## src/rtl/saturating_counter_bank.sv

```systemverilog
// Bank of independent up/down counters clamped to [COUNT_MIN, COUNT_MAX] with load and bound flags.
// Define SATURATING_COUNTER_BANK_STICKY_FLAGS_EN to add sticky overflow/underflow flags.
module saturating_counter_bank #(
    parameter int unsigned CHANNELS    = 4,
    parameter int unsigned COUNT_WIDTH = 4,
    parameter int unsigned STEP_WIDTH  = 2,
    parameter int unsigned COUNT_MIN   = 0,
    parameter int unsigned COUNT_MAX   = 2 ** COUNT_WIDTH - 1,
    parameter int unsigned RESET_VALUE = 0
) (
    input  logic                            clock,
    input  logic                            resetn,
    input  logic [CHANNELS-1:0]             increment,
    input  logic [CHANNELS-1:0]             decrement,
    input  logic [CHANNELS*STEP_WIDTH-1:0]  step,
    input  logic [CHANNELS-1:0]             load,
    input  logic [CHANNELS*COUNT_WIDTH-1:0] load_value,
    output logic [CHANNELS*COUNT_WIDTH-1:0] count,
    output logic [CHANNELS-1:0]             is_min,
    output logic [CHANNELS-1:0]             is_max
`ifdef SATURATING_COUNTER_BANK_STICKY_FLAGS_EN
    ,
    output logic [CHANNELS-1:0]             overflow,
    output logic [CHANNELS-1:0]             underflow,
    input  logic [CHANNELS-1:0]             clear_flags
`endif
);

    // Signed working width: wide enough that count +/- step never wraps before clamping.
    localparam int unsigned AW = ((COUNT_WIDTH > STEP_WIDTH) ? COUNT_WIDTH : STEP_WIDTH) + 2;

    localparam logic signed [AW-1:0]   MinS = AW'(COUNT_MIN);
    localparam logic signed [AW-1:0]   MaxS = AW'(COUNT_MAX);
    localparam logic [COUNT_WIDTH-1:0] MinC = COUNT_WIDTH'(COUNT_MIN);
    localparam logic [COUNT_WIDTH-1:0] MaxC = COUNT_WIDTH'(COUNT_MAX);
    localparam logic [COUNT_WIDTH-1:0] RstC = COUNT_WIDTH'(RESET_VALUE);

    if (COUNT_MAX >= 2 ** COUNT_WIDTH || COUNT_MIN > COUNT_MAX ||
        RESET_VALUE < COUNT_MIN || RESET_VALUE > COUNT_MAX) begin : g_param_err
        $error("saturating_counter_bank: illegal COUNT_MIN/COUNT_MAX/RESET_VALUE");
    end

    for (genvar i = 0; i < CHANNELS; i++) begin : g_chan
        logic [COUNT_WIDTH-1:0] cnt_q, cnt_d;
        logic signed [AW-1:0]   cur, stp, ldv, sum, diff;

        assign cur  = AW'(cnt_q);
        assign stp  = AW'(step[i*STEP_WIDTH +: STEP_WIDTH]);
        assign ldv  = AW'(load_value[i*COUNT_WIDTH +: COUNT_WIDTH]);
        assign sum  = cur + stp;
        assign diff = cur - stp;

        // Load beats everything; coincident increment and decrement cancel.
        always_comb begin
            cnt_d = cnt_q;
            if (load[i]) begin
                if (ldv > MaxS) begin
                    cnt_d = MaxC;
                end else if (ldv < MinS) begin
                    cnt_d = MinC;
                end else begin
                    cnt_d = ldv[COUNT_WIDTH-1:0];
                end
            end else if (increment[i] && !decrement[i]) begin
                cnt_d = (sum > MaxS) ? MaxC : sum[COUNT_WIDTH-1:0];
            end else if (decrement[i] && !increment[i]) begin
                cnt_d = (diff < MinS) ? MinC : diff[COUNT_WIDTH-1:0];
            end
        end

        always_ff @(posedge clock or negedge resetn) begin
            if (!resetn) begin
                cnt_q <= RstC;
            end else begin
                cnt_q <= cnt_d;
            end
        end

        assign count[i*COUNT_WIDTH +: COUNT_WIDTH] = cnt_q;
        assign is_min[i] = (cnt_q == MinC);
        assign is_max[i] = (cnt_q == MaxC);

`ifdef SATURATING_COUNTER_BANK_STICKY_FLAGS_EN
        logic ovf_q, unf_q, ovf_set, unf_set;

        assign ovf_set = increment[i] && !decrement[i] && !load[i] && (sum > MaxS);
        assign unf_set = decrement[i] && !increment[i] && !load[i] && (diff < MinS);

        // Set wins over a same-cycle clear.
        always_ff @(posedge clock or negedge resetn) begin
            if (!resetn) begin
                ovf_q <= 1'b0;
                unf_q <= 1'b0;
            end else begin
                ovf_q <= ovf_set | (ovf_q & ~clear_flags[i]);
                unf_q <= unf_set | (unf_q & ~clear_flags[i]);
            end
        end

        assign overflow[i]  = ovf_q;
        assign underflow[i] = unf_q;
`endif
    end

endmodule

```

## config.mk

```make
export PLATFORM = ihp-sg13g2
export DESIGN_NAME = saturating_counter_bank
export DESIGN_NICKNAME = d
export VERILOG_FILES = /design/src/rtl/saturating_counter_bank.sv
export SDC_FILE = /design/constraint.sdc
export NUM_CORES = 1
export LEC_CHECK = 0
export ABC_AREA = 1
export CELL_PAD_IN_SITES_DETAIL_PLACEMENT = 1
export CELL_PAD_IN_SITES_GLOBAL_PLACEMENT = 1
export CORE_MARGIN = 18
export CORE_UTILIZATION = 30
export CTS_BUF_LIST = sg13g2_buf_8 sg13g2_buf_16
export CTS_CLUSTER_DIAMETER = 100
export CTS_CLUSTER_SIZE = 5
export DETAILED_ROUTE_END_ITERATION = 10
export DONT_BUFFER_PORTS = 1
export PLACE_DENSITY = 0.6
export SYNTH_ARGS = -nofsm -noshare
export SYNTH_HDL_FRONTEND = slang
export SYNTH_SLANG_ARGS = --single-unit
export TNS_END_PERCENT = 50
```

## constraint.sdc

```tcl
create_clock -name clock -period 1.25 [get_ports clock]
set_input_delay 0.125 -clock clock [delete_from_list [all_inputs] [get_ports clock]]
set_output_delay 0.125 -clock clock [all_outputs]
set_load 0.02 [all_outputs]
```

# Word-level counts from Yosys, hierarchy flattened
# Index checks and enable logic that the tools add are counted.
# word_totals
ff_bits	16
output_inout_bits	24
# op_classes
eq_ne	4
reduce_logical	24
n_mux	28
order_cmp	16
add_sub_neg	8
# ops
cell	count
$mux W4	28
$add A4 B2 Y5	4
$gt A5 B4 Y1 const B	4
$lt A5 B1 Y1 const B	4
$sub A4 B2 Y5	4
$eq A4 B4 Y1 const B	4
$gt A4 B4 Y1 const B	4
$logic_not A4 Y1	4
$lt A4 B1 Y1 const B	4
$reduce_bool A3 Y1	4
$logic_and A1 B1 Y1	8
$logic_not A1 Y1	8

# Logic depth before layout (Yosys ltp)
# Gate-level depths: netlist of the first run.
# depth
depth_word	6
mapped_depth	10
mapped_depth_nobuf	10

# Least setup slack after synthesis of the first run
# OpenSTA, ideal clock, no wires.
# synth_timing
path_type	flip-flop to flip-flop
from	register g_chan[2].cnt_q[1]
to	register g_chan[2].cnt_q[2]
required_time_ps	1132
t_arrival_ps	860
slack_ps	273
path_buffers	0
period_less_slack_ps	977
setup_time_ps	118
path_stages_with_launch	10
path_cell_list	dfrbpq_1 -> xnor2_1 -> nand2_2 -> nand2_1 -> nor2_1 -> nor2_2 -> nand2_1 -> nand2_1 -> nand2b_1 -> nand2_1
# synth_between
elab_chain_len	6
word_cells_on_any_way	9
# synth_lines
item	line	source
start: declaration	44	logic [COUNT_WIDTH-1:0] cnt_q, cnt_d;
start signal: assignment	73	cnt_q <= RstC;
start signal: assignment	75	cnt_q <= cnt_d;
$sub A4 B2 Y5	51	assign diff = cur - stp;
$lt A5 B1 Y1	67	cnt_d = (diff < MinS) ? MinC : diff[COUNT_WIDTH-1:0];
$mux W4	67	
$mux W4	66	end else if (decrement[i] && !increment[i]) begin
$mux W4 (*)	64	end else if (increment[i] && !decrement[i]) begin
$mux W4 (*)	56	if (load[i]) begin
# Mark *: on every way between the ends. The rest lies on a longest branch, timed or not. The select of a mux whose other input is x is not followed.
# A chain may end at the register's enable or synchronous reset.

# Final worst setup path of the first run
# layout_timing
from	register g_chan[3].cnt_q[1]
to	output is_max[3]
# layout_between
elab_chain_len	1
# layout_lines
item	line	source
start: declaration	44	
start signal: assignment	73	
start signal: assignment	75	
$eq A4 B4 Y1	81	assign is_max[i] = (cnt_q == MaxC);
end: declaration	20	output logic [CHANNELS-1:0] is_max
# Every way passes these cells.

==> flow_metrics.env, run 1 <==
export IMPL_status="finished clean"
export IMPL_p_leak_nw=394.6
export IMPL_synth_area_um2=3017
export IMPL_core_area_um2=9812
export IMPL_area_growth_synth_to_final_pct=6.374
export IMPL_syn_inst=280
export IMPL_dieArea_um2=18580
export IMPL_drt_iter0_drc=72
export IMPL_synthDistinctLibCells=24
export IMPL_die_w_um=136.3
export IMPL_cts_setup_buffers=0
export IMPL_max_slew_margin_pct=86.63
export IMPL_post_cts_resized=0
export IMPL_worst_pin_slew_ns=0.3352
export IMPL_start_kind="register"
export IMPL_drtPass1Iterations=5
export IMPL_ys_seq_area_share_pct=25.98
export IMPL_num_antenna_cells=0
export IMPL_gp_congestion=0.5132
export IMPL_row_count=26
export IMPL_cts_max_level=2
export IMPL_syn_nets=318
export IMPL_period_needed_ns=1.062
export IMPL_reg2reg_from="g_chan[0].cnt_q[1]"
export IMPL_cap_viol_max_count=0
export IMPL_layout_common_cells="nand2_1 (75), nor2_1 (33), inv_1 (31), nand3_1 (17), nand2b_1 (17)"
export IMPL_cts_root_buffer="buf_8"
export IMPL_clock_path_buffers=2
export IMPL_synthTopCellsByArea="dfrbpq_1 (26%), nand2_1 (18%), nor2_1 (7.9%)"
export IMPL_register_area_um2=783.8
export IMPL_cp_arrival_ns=0.94
export IMPL_dp_hpwl_um=6235
export IMPL_hold_viol_final=0
export IMPL_path_max_fanout=5
export IMPL_ys_ff_latch=16
export IMPL_path_class="reg2out"
export IMPL_clk_pin_slew_ns=0.03
export IMPL_end_kind="output port"
export IMPL_port_buffers=0
export IMPL_vdd_drop_max_v=0.005243
export IMPL_antenna_found_initial=0
export IMPL_grt_max_degree=17
export IMPL_drive_above_1_share_pct=9.122
export IMPL_place_ws_ns=0.2049
export IMPL_skew_ns=0.003832
export IMPL_viasPerCell=5.693
export IMPL_cts_tree="built"
export IMPL_io_pins=62
export IMPL_crit_start="g_chan[3].cnt_q[1]"
export IMPL_min_period_over_period_pct=84.97
export IMPL_fin_util_pct=32.71
export IMPL_detail_route_antenna_nets=0
export IMPL_regMostFlops="g_chan.cnt_q"
export IMPL_wl_per_cell_um=24.87
export IMPL_largest_register_ffs=16
export IMPL_required_ns=1.12
export IMPL_dp_cells=291
export IMPL_postCtsHoldBufs=0
export IMPL_setup_ws_ns=0.1879
export IMPL_drv_fanout=0
export IMPL_fin_setup_tns_ns=0
export IMPL_final_common_cell="nand2_1"
export IMPL_numCtsBuffers=5
export IMPL_rsz0062_at_grt="no"
export IMPL_reg2reg_depth=7
export IMPL_taps=0
export IMPL_via_count=1685
export IMPL_multi_input_area_um2=2019
export IMPL_overflow=0
export IMPL_start_util_pct=30.75
export IMPL_cts_sinks=16
export IMPL_p_per_area_nw_per_um2=665.7
export IMPL_synth_top_area_cell="dfrbpq_1"
export IMPL_synth_area_per_cell_um2=10.78
export IMPL_final_nets=336
export IMPL_fillCellCount=780
export IMPL_die_y_um=136.3
export IMPL_hold_path_class="in2async"
export IMPL_grt_pass1_vias=1823
export IMPL_fmax_mhz=941.5
export IMPL_routed_wl_um=7361
export IMPL_track_usage_pct=5.597
export IMPL_top_regs="g_chan.cnt_q x16"
export IMPL_clkLatencyLatePin_ns=0.14
export IMPL_post_route_drc_count=0
export IMPL_grt_pass1_wl_um=11640
export IMPL_setup_violations=0
export IMPL_yosys_warnings=1
export IMPL_final_max_slew_viol_count=0
export IMPL_synth_top_area_share_pct=25.98
export IMPL_final_cells=296
synth_stat cells, drive strengths merged:
cell type,number
inv,33
nor2b,2
xnor2,6
nand2,86
or2,1
nand3,17
xor2,9
nor2,38
nand2b,18
a22oi,3
o21ai,15
nor4,1
nor3,9
buf,3
nand4,4
and2,1
dfrbpq,16
a21oi,18
area by class of cell:
type	count	area share, %
inverters	33	5.822
multi-input cells	228	62.92
clock buffers	5	3.674
repair buffers	14	3.166
flip-flops and latches	16	24.42
kinds of logic after synthesis:
kind of cell | count (synthesis) | synth area share [%]
and+or+nand+nor | 177 | 48.17
xor gates and xnor gates | 15 | 7.216
AOI/OAI and AO/OA | 36 | 11.54
DFF | 16 | 25.98
buffers and inverters | 36 | 7.096
path summary, 6_finish.rpt:
path / end / slack (ns)
worst max-delay path: is_max[3] / 0.19
worst min-delay path: g_chan[0].cnt_q[3] / 0.08
worst max register to register: g_chan[0].cnt_q[2] / 0.19
worst min register to register: g_chan[2].cnt_q[1] / 0.38
max in group asynchronous: g_chan[3].cnt_q[1] / 1.14
min in group clock: g_chan[2].cnt_q[3] / 0.12
power by group:
part / switching [W] / internal, W
registers: 0.000120 / 0.000823
clock network: 0.000151 / 0.000294
logic: 0.000472 / 0.000277
per-layer routing:
metal | global-route usage [%] | up-vias | routed length (um)
Metal1 | - | 935 | -
Metal2 | 13.44 | 744 | 3864
Metal3 | 9.341 | 6 | 3469
Metal4 | 0.07665 | 0 | 27
Metal5 | 0 | - | 0
worst max-delay path: stages (launching register included):
cell and delay [ns]:
dfrbpq_1 0.23, buf_1 0.21, nand2_1 0.08, nor3_1 0.28
metrics by stage:
step,hold WS [ns],total power (W),area [um2]
2_1_floorplan,0.2220,0.001506,3017
3_3_place_gp,0.2294,0.001703,3092
3_5_place_dp,0.2300,0.001707,3092
4_1_cts,0.07900,0.002165,3210
5_1_grt,0.07219,0.002298,3210
6_report,0.07942,0.002137,3210
Note: power is estimated with default switching activity, not from simulation.
==> run 2: changes to the inputs <==
- ABC_AREA: 1 -> 0
- PLACE_DENSITY: 0.6 -> 0.58
- clock period: 1.25 -> 1 ns (I/O delays scaled with it)
==> run 2 against run 1 <==
Net effect: area after synthesis increased by 6.9%; non-clock buffer count increased by 22; sequential power increased by 10%; sequential share of layout area decreased by 2.3 points; setup slack got worse by 0.17 ns; total power increased by 7.8%; flip-flop and latch count unchanged; clock power increased by 26%; critical path depth increased by 2; utilization increased by 1.5 points; final cell count increased by 2.0%.
==> flow_metrics.env, run 2 <==
export IMPL_num_antenna_cells=0
export IMPL_start_util_pct=30.63
export IMPL_rsz0062_at_grt="yes"
export IMPL_die_y_um=139.7
export IMPL_overflow=0
export IMPL_drv_fanout=0
export IMPL_placed_area_um2=3415
export IMPL_final_common_cell="o21ai_1"
export IMPL_synthDistinctLibCells=32
export IMPL_fmax_mhz=1022
export IMPL_cpMaxStageDelayCell="dfrbpq_2"
export IMPL_antenna_found_initial=0
export IMPL_clock_path_buffers=2
export IMPL_detail_route_antenna_nets=0
export IMPL_whs_ns=0.04389
export IMPL_io_pins=62
export IMPL_drt_iter0_drc=86
export IMPL_p_leak_nw=416.4
export IMPL_fillCellCount=823
export IMPL_worst_pin_slew_ns=0.2471
export IMPL_area_growth_synth_to_final_pct=11.75
export IMPL_numCtsBuffers=5
export IMPL_cts_sinks=16
export IMPL_p_sw_share_pct=28.95
export IMPL_routed_wl_um=8227
export IMPL_drtPass1Iterations=4
export IMPL_vdd_drop_max_v=0.006410
export IMPL_clockPowerShare_pct=24.3
export IMPL_cts_root_buffer="buf_8"
export IMPL_gp_congestion=0.4914
export IMPL_final_nets=342
export IMPL_row_count=27
export IMPL_period_needed_ns=0.9789
export IMPL_fin_setup_tns_ns=0
export IMPL_cts_max_level=2
export IMPL_power_frac_seq_pct=45.1
export IMPL_top_regs="g_chan.cnt_q x16"
export IMPL_post_route_drc_count=0
export IMPL_cp_arrival_ns=0.99
export IMPL_layout_common_cells="o21ai_1 (39), nor2_1 (26), nand2_1 (23), buf_1 (22), inv_1 (20)"
export IMPL_cts_tree="built"
export IMPL_path_max_fanout=7
export IMPL_track_usage_pct=5.864
export IMPL_hold_viol_final=0
export IMPL_drive_above_1_share_pct=12.25
export IMPL_synth_area_per_cell_um2=12.17
export IMPL_core_area_um2=10530
export IMPL_via_count=1992
export IMPL_synth_top_area_cell="dfrbpq_1"
export IMPL_wl_per_cell_um=27.24
export IMPL_power_switching_w=0.0006667
export IMPL_ys_seq_area_share_pct=24.30
export IMPL_synth_most_common_cell="o21ai_1"
export IMPL_status="finished clean"
export IMPL_syn_inst=265
export IMPL_setup_violations=0
export IMPL_regMostFlops="g_chan.cnt_q"
export IMPL_end_kind="register"
export IMPL_cp_cell_sequence="nor2b_2, xnor2_1, mux2_1, a221oi_1, a22oi_1"
export IMPL_ys_ff_latch=16
export IMPL_synth_area_um2=3226
export IMPL_clk_pin_slew_ns=0.03
export IMPL_setup_ws_ns=0.02111
export IMPL_grt_max_degree=17
export IMPL_syn_nets=303
export IMPL_p_comb_share_pct=30.6
export IMPL_start_kind="register"
export IMPL_yosys_warnings=1
export IMPL_largest_register_ffs=16
export IMPL_die_w_um=139.7
export IMPL_dieArea_um2=19520
export IMPL_dp_hpwl_um=6791
export IMPL_grt_pass1_wl_um=13290
export IMPL_critPathMaxStageDelay_ns=0.21
export IMPL_final_max_slew_viol_count=0
export IMPL_dominantRegCellSynth="dfrbpq_1"
export IMPL_synth_top_area_share_pct=24.30
export IMPL_min_period_over_period_pct=97.89
export IMPL_synth_common_cells="o21ai_1 (39), nor2_1 (26), nand2_1 (23)"
export IMPL_synthTopCellsByArea="dfrbpq_1 (24%), o21ai_1 (11%), a21oi_1 (5.9%)"
export IMPL_totalPowerFinal_w=0.002303
export IMPL_p_per_area_nw_per_um2=638.7
export IMPL_place_ws_ns=-0.006297
export IMPL_viasPerCell=6.596
export IMPL_postCtsHoldBufs=0
export IMPL_path_class="reg2reg"
export IMPL_final_area_um2=3605
export IMPL_port_buffers=0
export IMPL_required_ns=1.01
export IMPL_max_slew_margin_pct=90.14
export IMPL_skew_ns=0.0001864
export IMPL_intPower_w=0.001636
export IMPL_grt_pass1_vias=2110
export IMPL_critPathTopFamily="compound AO/OA/AOI/OAI gates"
export IMPL_clkLatencyLatePin_ns=0.14
export IMPL_hold_path_class="in2reg"
export IMPL_cap_viol_max_count=0
export IMPL_path_buf_inv=0
export IMPL_taps=0
==> run 2: cell types whose count changed after synthesis, moves of 9 or more <==
cell      previous run  this run
nand2_1             75        23
o21ai_1             15        39
nand3_1             17         5
a21o_1               0        11
a221oi_1             0        11
nand2_2             11         0
inv_1               31        21
nor2b_1              2        11
==> run 2: power by group through the flow <==
stage	clock (W)	sequential (W)	combinational, W
3_5_place_dp	0	0.00103	0.000683
2_1_floorplan	0	0.00108	0.000445
6_report	0.000560	0.00104	0.000705
4_1_cts	0.000576	0.00103	0.000689
5_1_grt	0.000606	0.00105	0.000788
3_3_place_gp	0	0.00103	0.000677
==> run 2: kinds of logic after synthesis <==
| kind of cell | synth area share, % |
|---|---|
| DFF | 24.30 |
| AOI/OAI and AO/OA | 28.29 |
| and+or+nand+nor | 32.68 |
| muxes | 3.375 |
| buffers and inverters | 6.412 |
| xor gates and xnor gates | 4.950 |
==> run 2: timing repair <==
item,in CTS,in global routing
cloned,0,0
setup endpoints to repair,5,16
setup buffers,0,1
hold endpoints to repair,0,0
gates resized for setup,4,18
pin swaps,0,0
==> run 2: final timing paths <==
kind | from | cells past startpoint | endpoint | slack, ns
setup reg to reg | g_chan[0].cnt_q[0] | 5 | g_chan[0].cnt_q[1] | 0.02
max in group asynchronous | resetn | 0 | g_chan[3].cnt_q[3] | 0.92
hold reg to reg | g_chan[2].cnt_q[2] | 2 | g_chan[2].cnt_q[2] | 0.34
setup / recovery | g_chan[0].cnt_q[0] | 5 | g_chan[0].cnt_q[1] | 0.02
min in group asynchronous | resetn | 0 | g_chan[2].cnt_q[0] | 0.06
hold / removal | load[0] | 1 | g_chan[0].cnt_q[3] | 0.04
==> run 2: metal layers <==
metal   routed length, um  global-route usage [%]  part of all wire (%)  vias up
Metal1                  -                       -                     -     1026
Metal2               4492                   15.34                    55      940
Metal3               3606                   8.930                    44       26
Metal4                128                       0                   1.6        0
Metal5                  0                       0                     0        -
==> run 2: per-stage QoR <==
stage                     cells  util, %
after global placement      296    32.42
final                       302    34.23
after CTS                   301    33.61
after global routing        302    34.23
after detailed placement    296    32.42
after floorplan             265        -
==> run 2: cell type report <==
type	count	area, um2	area share [%]
Inverter	21	116.1	3.221
Clock buffer	5	117.9	3.271
Multi-Input combinational cell	224	2268	62.91
Timing Repair Buffer	36	306.6	8.505
Sequential cell	16	796.5	22.09
==> run 2: worst register-to-register path, stage delays in order, from the launching register on <==
cell and delay [ns]:
dfrbpq_2 0.21, nor2b_2 0.09, xnor2_1 0.12, mux2_1 0.19
a221oi_1 0.16, a22oi_1 0.08
==> run 3: changes to the inputs <==
- MAX_ROUTING_LAYER: default -> Metal4
- PLACE_DENSITY: 0.58 -> 0.61
- clock period: 1 -> 0.9 ns (I/O delays scaled with it)
==> run 3 against run 2 <==
Net effect: the flow now finishes with violations (setup timing); utilization up 3.5 points; non-clock buffer count up 27; total power up 17%; sequential share of layout area down 1.9 points; largest cell class unchanged; design area up 10%; maximum frequency up 0.88%; critical path type unchanged; combinational power up 27%; critical path depth up 1.
==> flow_metrics.env, run 3 (synthesis results as in run 2) <==
export IMPL_port_buffers=0
export IMPL_final_area_um2=3977
export IMPL_top_regs="g_chan.cnt_q x16"
export IMPL_fin_setup_tns_ns=-0.2606
export IMPL_routed_wl_um=8755
export IMPL_gp_congestion=0.6033
export IMPL_drtPass1Iterations=4
export IMPL_postCtsHoldBufs=0
export IMPL_path_max_fanout=7
export IMPL_skew_ns=0.0002919
export IMPL_grt_pass1_vias=2131
export IMPL_crit_start="g_chan[0].cnt_q[0]"
export IMPL_antenna_found_initial=0
export IMPL_area_growth_synth_to_final_pct=23.28
export IMPL_reg2reg_depth=6
export IMPL_wl_per_cell_um=26.45
export IMPL_setup_violations=8
export IMPL_grt_pass1_wl_um=13670
export IMPL_cts_sinks=16
export IMPL_num_antenna_cells=0
export IMPL_p_leak_nw=393.7
export IMPL_p_per_area_nw_per_um2=675.8
export IMPL_clkLatencyLatePin_ns=0.14
export IMPL_min_delay_path_depth=1
export IMPL_viasPerCell=6.218
export IMPL_violations="setup timing"
export IMPL_track_usage_pct=8.426
export IMPL_min_delay_start="load[3]"
export IMPL_io_pins=62
export IMPL_drt_iter0_drc=111
export IMPL_metal4_usage_pct=0
export IMPL_detail_route_antenna_nets=0
export IMPL_final_common_cell="buf_1"
export IMPL_clock_path_buffers=2
export IMPL_min_period_over_period_pct=107.8
export IMPL_regMostFlops="g_chan.cnt_q"
export IMPL_globalRoutemetal2Util_pct=15.96
export IMPL_setup_ws_ns=-0.07037
export IMPL_hold_path_class="in2reg"
export IMPL_final_nets=369
export IMPL_taps=0
export IMPL_gr_usage_metal3_pct=9.093
export IMPL_reg2reg_from="g_chan[0].cnt_q[0]"
export IMPL_cap_viol_max_count=0
export IMPL_place_ws_ns=-0.06827
export IMPL_hold_viol_final=0
export IMPL_vdd_drop_max_v=0.007796
export IMPL_dp_hpwl_um=7085
export IMPL_drv_fanout=0
export IMPL_dieArea_um2=19520
export IMPL_post_route_drc_count=0
export IMPL_drive_above_1_share_pct=19.94
export IMPL_path_class="reg2reg"
export IMPL_start_kind="register"
export IMPL_start_util_pct=30.63
export IMPL_clk_pin_slew_ns=0.02
export IMPL_die_y_um=139.7
export IMPL_cp_arrival_ns=0.98
export IMPL_grt_max_degree=17
export IMPL_required_ns=0.91
export IMPL_totalPowerFinal_w=0.002688
export IMPL_status="finished, violations left"
export IMPL_layout_common_cells="buf_1 (42), o21ai_1 (39), nor2_1 (24), nand2_1 (23), inv_1 (20)"
export IMPL_period_needed_ns=0.9704
export IMPL_worst_pin_slew_ns=0.2908
export IMPL_core_area_um2=10530
export IMPL_rsz0062_at_grt="yes"
export IMPL_top_usage_layer="Metal2"
export IMPL_max_slew_margin_pct=88.40
export IMPL_placed_area_um2=3580
export IMPL_wl_metal4_um=66
export IMPL_end_kind="register"
export IMPL_cts_max_level=2
export IMPL_final_max_slew_viol_count=0
export IMPL_row_count=27
export IMPL_whs_ns=0.03055
export IMPL_die_w_um=139.7
export IMPL_wirelength_metal2_um=5034
export IMPL_numCtsBuffers=5
export IMPL_via_count=2058
export IMPL_cts_root_buffer="buf_8"
export IMPL_largest_register_ffs=16
export IMPL_fmax_mhz=1031
export IMPL_metal3WireLength_um=3654
export IMPL_overflow=0
export IMPL_cts_tree="built"
-- run 3: cell count changes in the layout (fill, tap and decap cells not counted), sizes merged --
cell,previous run,this run
inv,21,23
buf,41,68
-- run 3: per-stage QoR --
stage	cells	utilization, %
finish	331	37.76
global route	331	37.76
CTS	325	35.78
detailed placement	317	33.99
global placement	317	33.99
floorplan	265	-
-- run 3: power by group --
group	internal (W)	total [W]	switching, W
Clock	0.000415	0.000633	0.000218
Combinational	0.000405	0.000895	0.000489
Sequential	0.00108	0.00116	0.0000754
-- run 3: final timing paths --
| kind | to | slack (ns) |
|---|---|---|
| worst max-delay path | g_chan[0].cnt_q[1] | -0.07 |
| worst min-delay path | g_chan[3].cnt_q[0] | 0.03 |
| worst max register to register | g_chan[0].cnt_q[1] | -0.07 |
| worst min register to register | g_chan[2].cnt_q[3] | 0.33 |
| max in group asynchronous | g_chan[0].cnt_q[2] | 0.83 |
| min in group asynchronous | g_chan[1].cnt_q[2] | 0.05 |
-- run 3: worst max-delay path, cell delays in order (launching register included) --
cell	delay, ns
dfrbpq_2	0.21
nor2b_2	0.10
o21ai_1	0.12
buf_1	0.09
a21o_1	0.12
a221oi_1	0.14
a22oi_1	0.07
-- run 3: layout make-up --
type                    count  area (um2)
clock buffers               5       117.9
clock inverters             2       10.89
fillers                   821        6555
inverters                  21       123.4
multi-input cells         224        2357
flip-flops and latches     16       802.0
repair buffers             63       566.1
-- run 3: metal layers --
metal,vias up,share of wire (%)
Metal4,0,0.75
Metal2,951,57
Metal3,18,42
Metal5,-,0
Metal1,1089,-
-- run 3: timing repair --
action / in CTS / in global routing
setup endpoints to repair: 19 / 24
setup buffers: 1 / 6
pin swaps: 6 / 28
resized for setup: 15 / 33
